## config.mk

```make
export PLATFORM = ihp-sg13g2
export DESIGN_NAME = seg_scan_driver
export DESIGN_NICKNAME = d
export VERILOG_FILES = /design/src/rtl/seg_scan_driver.sv
export SDC_FILE = /design/constraint.sdc
export NUM_CORES = 1
export LEC_CHECK = 0
export BUFFER_PORTS_ARGS = -buffer_cell sg13g2_buf_4
export CAP_MARGIN = 20
export CORE_MARGIN = 20
export CORE_UTILIZATION = 38
export CTS_CLUSTER_SIZE = 6
export DETAILED_ROUTE_END_ITERATION = 16
export GPL_TIMING_DRIVEN = 0
export PLACE_DENSITY = 0.67
export SYNTH_ARGS = -nofsm -noshare
export SYNTH_HDL_FRONTEND = slang
export SYNTH_SLANG_ARGS = --single-unit
```

## constraint.sdc

```tcl
create_clock -name clk -period 1.7 [get_ports clk]
set_input_delay 0.255 -clock clk [delete_from_list [all_inputs] [get_ports clk]]
set_output_delay 0.255 -clock clk [all_outputs]
set_load 0.01 [all_outputs]
```

## src/rtl/seg_scan_driver.sv

```systemverilog
// Time-multiplexed seven-segment scanner with load shadowing and a one-cycle dead slot per digit.
// Optional per-digit blink is compiled in with `define SEG_SCAN_BLINK_EN.
module seg_scan_driver #(
    parameter int DIGITS       = 8,
    parameter int SCAN_DIV     = 100000,
    parameter int BLINK_FRAMES = 250
) (
    input  logic                  clk,
    input  logic                  rst_n,
    input  logic [4*DIGITS-1:0]   digit_val,
    input  logic [DIGITS-1:0]     digit_en,
    input  logic [DIGITS-1:0]     dp,
`ifdef SEG_SCAN_BLINK_EN
    input  logic [DIGITS-1:0]     blink,
`endif
    input  logic                  load,
    output logic [7:0]            seg_ctrl,
    output logic [DIGITS-1:0]     seg_out,
    output logic                  frame_start
);

    localparam int IDX_W = (DIGITS > 1) ? $clog2(DIGITS) : 1;
    localparam int CNT_W = $clog2(SCAN_DIV);
    localparam logic [CNT_W-1:0] CNT_LAST = CNT_W'(SCAN_DIV - 1);
    localparam logic [IDX_W-1:0] IDX_LAST = IDX_W'(DIGITS - 1);

    if (DIGITS < 1 || DIGITS > 8) begin : g_bad_digits
        $error("DIGITS must be 1..8");
    end
    if (SCAN_DIV < 2) begin : g_bad_div
        $error("SCAN_DIV must be at least 2");
    end
    if (BLINK_FRAMES < 1) begin : g_bad_blink
        $error("BLINK_FRAMES must be at least 1");
    end

    logic [CNT_W-1:0]    cnt_reg, cnt_next;
    logic [IDX_W-1:0]    idx_reg, idx_next;
    logic [4*DIGITS-1:0] shadow_val_reg;
    logic [DIGITS-1:0]   shadow_en_reg;
    logic [DIGITS-1:0]   shadow_dp_reg;
    logic [7:0]          seg_ctrl_reg, seg_ctrl_next;
    logic [DIGITS-1:0]   seg_out_reg, seg_out_next;
    logic                frame_start_reg, frame_start_next;
    logic                phase_blank;
    logic [3:0]          nib [DIGITS];

    function automatic logic [7:0] hex7(input logic [3:0] v);
        case (v)
            4'h0: hex7 = 8'hFC;  4'h1: hex7 = 8'h60;
            4'h2: hex7 = 8'hDA;  4'h3: hex7 = 8'hF2;
            4'h4: hex7 = 8'h66;  4'h5: hex7 = 8'hB6;
            4'h6: hex7 = 8'hBE;  4'h7: hex7 = 8'hE0;
            4'h8: hex7 = 8'hFE;  4'h9: hex7 = 8'hF6;
            4'hA: hex7 = 8'hEE;  4'hB: hex7 = 8'h3E;
            4'hC: hex7 = 8'h9C;  4'hD: hex7 = 8'h7A;
            4'hE: hex7 = 8'h9E;  default: hex7 = 8'h8E;
        endcase
    endfunction

    for (genvar gi = 0; gi < DIGITS; gi++) begin : g_nib
        assign nib[gi] = shadow_val_reg[4*gi +: 4];
    end

`ifdef SEG_SCAN_BLINK_EN
    localparam int FR_W = (BLINK_FRAMES > 1) ? $clog2(BLINK_FRAMES) : 1;
    localparam logic [FR_W-1:0] FR_LAST = FR_W'(BLINK_FRAMES - 1);

    logic [DIGITS-1:0] shadow_blink_reg;
    logic [FR_W-1:0]   frame_cnt_reg;
    logic              phase_reg;

    // Frame counter steps at the last cycle of a frame so the new phase applies from slot 0 onward.
    always_ff @(posedge clk or negedge rst_n) begin
        if (!rst_n) begin
            shadow_blink_reg <= '0;
            frame_cnt_reg    <= '0;
            phase_reg        <= 1'b0;
        end else begin
            if (load)
                shadow_blink_reg <= blink;
            if (cnt_reg == CNT_LAST && idx_reg == IDX_LAST) begin
                if (frame_cnt_reg == FR_LAST) begin
                    frame_cnt_reg <= '0;
                    phase_reg     <= ~phase_reg;
                end else begin
                    frame_cnt_reg <= frame_cnt_reg + 1'b1;
                end
            end
        end
    end

    assign phase_blank = phase_reg & shadow_blink_reg[idx_reg];
`else
    assign phase_blank = 1'b0;
`endif

    always_comb begin
        cnt_next = (cnt_reg == CNT_LAST) ? '0 : cnt_reg + 1'b1;
        idx_next = idx_reg;
        if (cnt_reg == CNT_LAST)
            idx_next = (idx_reg == IDX_LAST) ? '0 : idx_reg + 1'b1;
    end

    always_comb begin
        seg_out_next     = '0;
        seg_ctrl_next    = '0;
        frame_start_next = (cnt_reg == '0) && (idx_reg == '0);
        if (cnt_reg != '0 && shadow_en_reg[idx_reg] && !phase_blank) begin
            seg_out_next  = DIGITS'(1) << idx_reg;
            seg_ctrl_next = hex7(nib[idx_reg]) | {7'b0, shadow_dp_reg[idx_reg]};
        end
    end

    always_ff @(posedge clk or negedge rst_n) begin
        if (!rst_n) begin
            cnt_reg         <= '0;
            idx_reg         <= '0;
            shadow_val_reg  <= '0;
            shadow_en_reg   <= '0;
            shadow_dp_reg   <= '0;
            seg_ctrl_reg    <= '0;
            seg_out_reg     <= '0;
            frame_start_reg <= 1'b0;
        end else begin
            cnt_reg         <= cnt_next;
            idx_reg         <= idx_next;
            seg_ctrl_reg    <= seg_ctrl_next;
            seg_out_reg     <= seg_out_next;
            frame_start_reg <= frame_start_next;
            if (load) begin
                shadow_val_reg <= digit_val;
                shadow_en_reg  <= digit_en;
                shadow_dp_reg  <= dp;
            end
        end
    end

    assign seg_ctrl    = seg_ctrl_reg;
    assign seg_out     = seg_out_reg;
    assign frame_start = frame_start_reg;

endmodule
```

# [Word-level counts from Yosys, hierarchy flattened]
# Memories as Yosys holds them, arrays and structs flattened.
# Cells that the tools add are included.
[word_totals] mem_bits_ro=112 word_cells=35 out_inout_bits=17 regBits=85 memories=1
[op_classes] add_sub_neg=2 n_eq_ne=2 shift=1 bitwise=2 mux=12 order_cmp=2 n_reduce_logical=5
[memory_table] name="(no name shown)" words=16 width=7 rd=1 rd_ports_with_merged_regs=0 wr=0 line_no="49" rtl="case (v)"
[op_table] operator="8-bit two-way mux" count=3
[op_table] operator="17-bit by 1-bit adder with 17-bit output (second input constant)" count=1
[op_table] operator="17-bit equality test (second input constant)" count=1
[op_table] operator="17-bit logical NOT" count=1
[op_table] operator="17-bit two-way mux" count=1
[op_table] operator="17-bit nonzero test" count=1
[op_table] operator="4-bit binary-select mux with 3-bit select" count=1
[op_table] operator="4-bit two-way mux" count=2
[op_table] operator="8-bit by 1-bit OR with 8-bit output" count=1
[op_table] operator="1-bit by 3-bit << shifter with 8-bit output (first input constant)" count=1
[op_table] operator="1-bit binary-select mux with 3-bit select" count=2
[op_table] operator="4-bit greater-or-equal comparator (second input constant)" count=1
[op_table] operator="3-bit by 4-bit < comparator with 1-bit output (second input constant)" count=1
[op_table] operator="3-bit inverter with 4-bit output" count=1
[op_table] operator="3-bit by 1-bit adder with 3-bit output (second input constant)" count=1
[op_table] operator="3-bit equality test (second input constant)" count=1
[op_table] operator="3-bit logical NOT" count=1
[op_table] operator="3-bit two-way mux" count=1
[op_table] operator="1-bit logical AND" count=2
[op_table] operator="1-bit two-way mux" count=2

# [Depth between registers and ports, before layout]
# An unclocked memory read counts as a cell.
[logic_depth] ltp_word=8 ltp_mapped=8 ltp_nobuf=6

# [Worst setup path before layout]
# OpenSTA, ideal clock, no wires.
[synth_timing] kind="reg-to-reg" start="register cnt_reg[1]" end="register cnt_reg[16]" t_arrival_ps=1134 stages_incl_launch_ff=7 synth_period_minus_slack_ps=1252 setup_slack_ps=448 setup_ps=118 path_buffers=0 path_cell_list="dfrbpq_1 and4_1 nand4_1 nor2_2 and3_2 nand4_1 mux2_1"
[synth_between] elab_chain_cells=2 word_cells_on_any_way=3 classes_between="1 x add/sub; 1 x eq/ne; 1 x mux"
[synth_rtl] element="start, declared" line_no="37" rtl="logic [CNT_W-1:0] cnt_reg, cnt_next;"
[synth_rtl] element="start signal, assigned" line_no="126" rtl="cnt_reg <= cnt_next;"
[synth_rtl] element="17-bit by 1-bit adder with 17-bit output / 17-bit equality test (equally long branches)" line_no="99" rtl="cnt_next = (cnt_reg == CNT_LAST) ? '0 : cnt_reg + 1'b1;"
[synth_rtl] element="17-bit two-way mux *" line_no="99"
[synth_rtl] element="net cnt_next[16]" line_no="37"
# Mark *: on every way through the listed nets, which the timed path passes. The rest lies on a longest branch.
# A chain may end at the register's enable or synchronous reset.

# [Final worst setup path]
[layout_timing] start="register idx_reg[1]" end="register seg_ctrl_reg[4] (netlist: seg_ctrl[4])"
[layout_between] elab_chain_cells=8 word_cells_on_any_way=11 classes_between="7 x mux; 2 x bitwise; 1 x reduce/logical; 1 x memory"
[layout_rtl] element="start, declared" line_no="38" rtl="logic [IDX_W-1:0] idx_reg, idx_next;"
[layout_rtl] element="start signal, assigned" line_no="127" rtl="idx_reg <= idx_next;"
[layout_rtl] element="3-bit inverter with 4-bit output (implied by the code)" line_no="111" rtl="seg_ctrl_next = hex7(nib[idx_reg]) | {7'b0, shadow_dp_reg[idx_reg]};"
[layout_rtl] element="4-bit binary-select mux with 3-bit select" line_no="111"
[layout_rtl] element="4-bit two-way mux (implied by the code) (2 in a row)" line_no="111"
[layout_rtl] element="memory 16 x 7 bit"
[layout_rtl] element="8-bit two-way mux" line_no="109" rtl="if (cnt_reg != '0 && shadow_en_reg[idx_reg] && !phase_blank) begin"
[layout_rtl] element="8-bit by 1-bit OR with 8-bit output" line_no="111"
[layout_rtl] element="8-bit two-way mux *" line_no="109"
[layout_rtl] element="net seg_ctrl_next[4]" line_no="42" rtl="logic [7:0] seg_ctrl_reg, seg_ctrl_next;"
[layout_rtl] element="end signal, assigned" line_no="128" rtl="seg_ctrl_reg <= seg_ctrl_next;"
[layout_rtl] element="end, declared" line_no="42"
# Mark *: on every way through the listed nets, which the timed path passes. The rest lies on a longest branch. The select of a mux whose other input is x is not followed.

==> impl_metrics.toml <==
[global_route]
grt_pass1_wl_mm = 19.4
antenna_found_initial = 0
track_usage = 0.0570
first_global_vias = 2794
grt-ovfl-total = 0
grt_max_degree = 17

[sta]
slew_violations = 0
worstMarginPinSlew_ps = 305
clock_skew_ps = 4.48
max_slew_margin = 0.879
finalHoldViolCount = 0
max_freq_mhz = 622
rsz0062_at_grt = "false"
finalCritPeriodShare = 0.946
drv_fanout = 1
fin_setup_tns_ps = 0
period_needed_ps = 1610
setup_viol = 0

[logic_synthesis]
synth_most_common_cell = "dfrbpq_1"
synth_seq_cells = 85
synth_ff_type = "dfrbpq_1"
synth_top_area_cell = "dfrbpq_1"
syn_area_um2 = 6950
ys_warn_count = 1
synth.avg_cell_area_um2 = 24.1
ys_top_cells_by_area = "dfrbpq_1 (60%), mux2_1 (15%), mux4_1 (4.9%)"
synth_cell_types = 30
yosysSeqAreaShare = 0.599
synthCells = 288
synth_common_cells = "dfrbpq_1 (85), mux2_1 (59), nor2_1 (21)"
syn_nets = 339
synth_top_cell_area_share = 0.599

[route]
drt-metal2-wl_mm = 6.46
ant_nets = 0
dr.max_layer_used = "Metal4"
drt-total-wl_mm = 12.5
dr.pass1.iters = 4
wl_metal4_um = 59
wl_metal3_mm = 6.02
wire_per_inst_um = 30.7
drt-vias-per-instance = 6.19
vias = 2532
initialDrtViolationCount = 52
drc = 0

[setup_path]
end_kind = "flip-flop"
worstSetupStartpointType = "flip-flop"
worstPathArrival_ps = 1790
crit_chain = "buf_8, buf_4, buf_8, buf_4, o21ai_1, a22oi_1, buf_2, a21oi_1, a21o_1, a221oi_1"
worstPathRequired_ps = 1890
slowest_delay_ps = 210
crit_fanout = 8
critPathSlowestCell = "dfrbpq_2"
critical_path_class = "flip-flop to flip-flop"

[placed_design]
dpl.hpwl_mm = 9.75
finalWeightedCongestion = 0.524
port_buffers = 66

[clock_tree]
cts_tree = "done"
htreeDepth = 4
clock_sinks = 85
clk_latency_ps = 340
cts.path.max_buffers = 2
root_buffer = "buf_4"
cts-buffers-inserted = 17
clk_pin_slew_ps = 40

[floorplan]
die-area_um2 = 30700
core_area_um2 = 17800
rows = 35
initial_utilization = 0.389
io-pin-count = 68
fp.dieH_um = 175
num_tap_cells = 0
dieWidth_um = 175

[min_path]
min_path_type = "primary input to flip-flop"

[final_layout]
largest_reg_flops = 32
drive_above_1_share = 0.244
area_growth_pct = 23.7
num_antenna_cells = 0
finalCoreUtilization = 0.482
finish.net_count = 451

[pwr]
switching_share = 0.157
power_density_nw_per_um2 = 519
ir_worst_vdd_uv = 8940
p_leak_nw = 642
p_int_mw = 3.76
p_clk_frac = 0.280
p_sw_mw = 0.698
pwr-share-comb = 0.077
power_mw = 4.46
p_seq_frac = 0.643

[outcome]
violations = "fanout limit"
status = "complete, but fails checks"

[job]
max_cap_viol_count = 0
## critical path: cells and delay by family (launching register included)
kind / cells / cell delay [ps]
flip-flops: 1 / 210
buffers and inverters: 5 / 610
AO/OA/AOI/OAI: 5 / 650
## power groups by stage
stage | registers [mW] | clock network [mW] | logic (mW)
2_1_floorplan | 2.89 | 0 | 0.167
3_3_place_gp | 2.89 | 0 | 0.323
3_5_place_dp | 2.89 | 0 | 0.340
4_1_cts | 2.87 | 1.26 | 0.344
5_1_grt | 2.88 | 1.34 | 0.372
6_report | 2.87 | 1.25 | 0.343
## area by class of cell
type                    count  area (um^2)
fillers                   992         9250
flip-flops and latches     85         4170
plain buffers              13          154
repair buffers             93         1170
multi-input cells         184         2620
clock buffers              17          392
clock inverters            11         59.9
inverters                   6         32.7
## what timing repair did
action	CTS	global route
gates cloned	0	0
endpoints found under the setup margin	12	4
setup buffers	2	0
hold buffers	0	0
gates resized for setup	5	5
## final timing paths
check	end	cells past startpoint	start	slack (ps)
setup reg to reg	seg_ctrl[4]	10	idx_reg[1]	90
hold / removal	shadow_val_reg[13]	2	digit_val[13]	110
setup / recovery	seg_ctrl[4]	10	idx_reg[1]	90
min in group asynchronous	seg_ctrl[7]	2	rst_n	290
hold reg to reg	cnt_reg[3]	1	cnt_reg[3]	290
max in group asynchronous	shadow_val_reg[25]	4	rst_n	860
## stage by stage
stage / area, um^2 / setup WS (ps) / cells / hold slack [ps]
floorplan: 6950 / 448 / 288 / 269
global placement: 7910 / 282 / 354 / 282
detailed placement: 8090 / -433 / 379 / 287
CTS: 8570 / 4.77 / 409 / 96.3
global route: 8590 / 10.4 / 409 / 68.2
finish: 8590 / 92.1 / 409 / 106
## metal layers
metal	global-route usage	vias to the layer above
Metal5	0	-
Metal4	0	0
Metal3	0.0964	19
Metal2	0.136	1172
Metal1	-	1341
## layout by cell type (no fill, tap or decap), types with 4 or more instances in the layout
master,synthesis,routed
nand2_1,15,15
buf_4,1,70
o21ai_1,6,6
mux2_1,59,59
nor2_1,21,20
or2_1,4,4
xor2_1,7,7
buf_1,7,30
mux4_1,9,9
buf_8,3,19
nand3_1,4,4
buf_2,2,4
a221oi_1,6,6
nor4_1,5,5
nand4_1,6,6
inv_1,6,17
dfrbpq_1,85,84
xnor2_1,11,11
a21oi_1,6,5
nor3_1,5,4
## kinds of logic after synthesis
group	share of synthesized area
mux	0.203
xor+xnor	0.0376
buf+inv	0.0269
simple gates	0.0977
compound gates	0.0352
flops	0.599
Note: power is estimated with default switching activity, not from simulation.
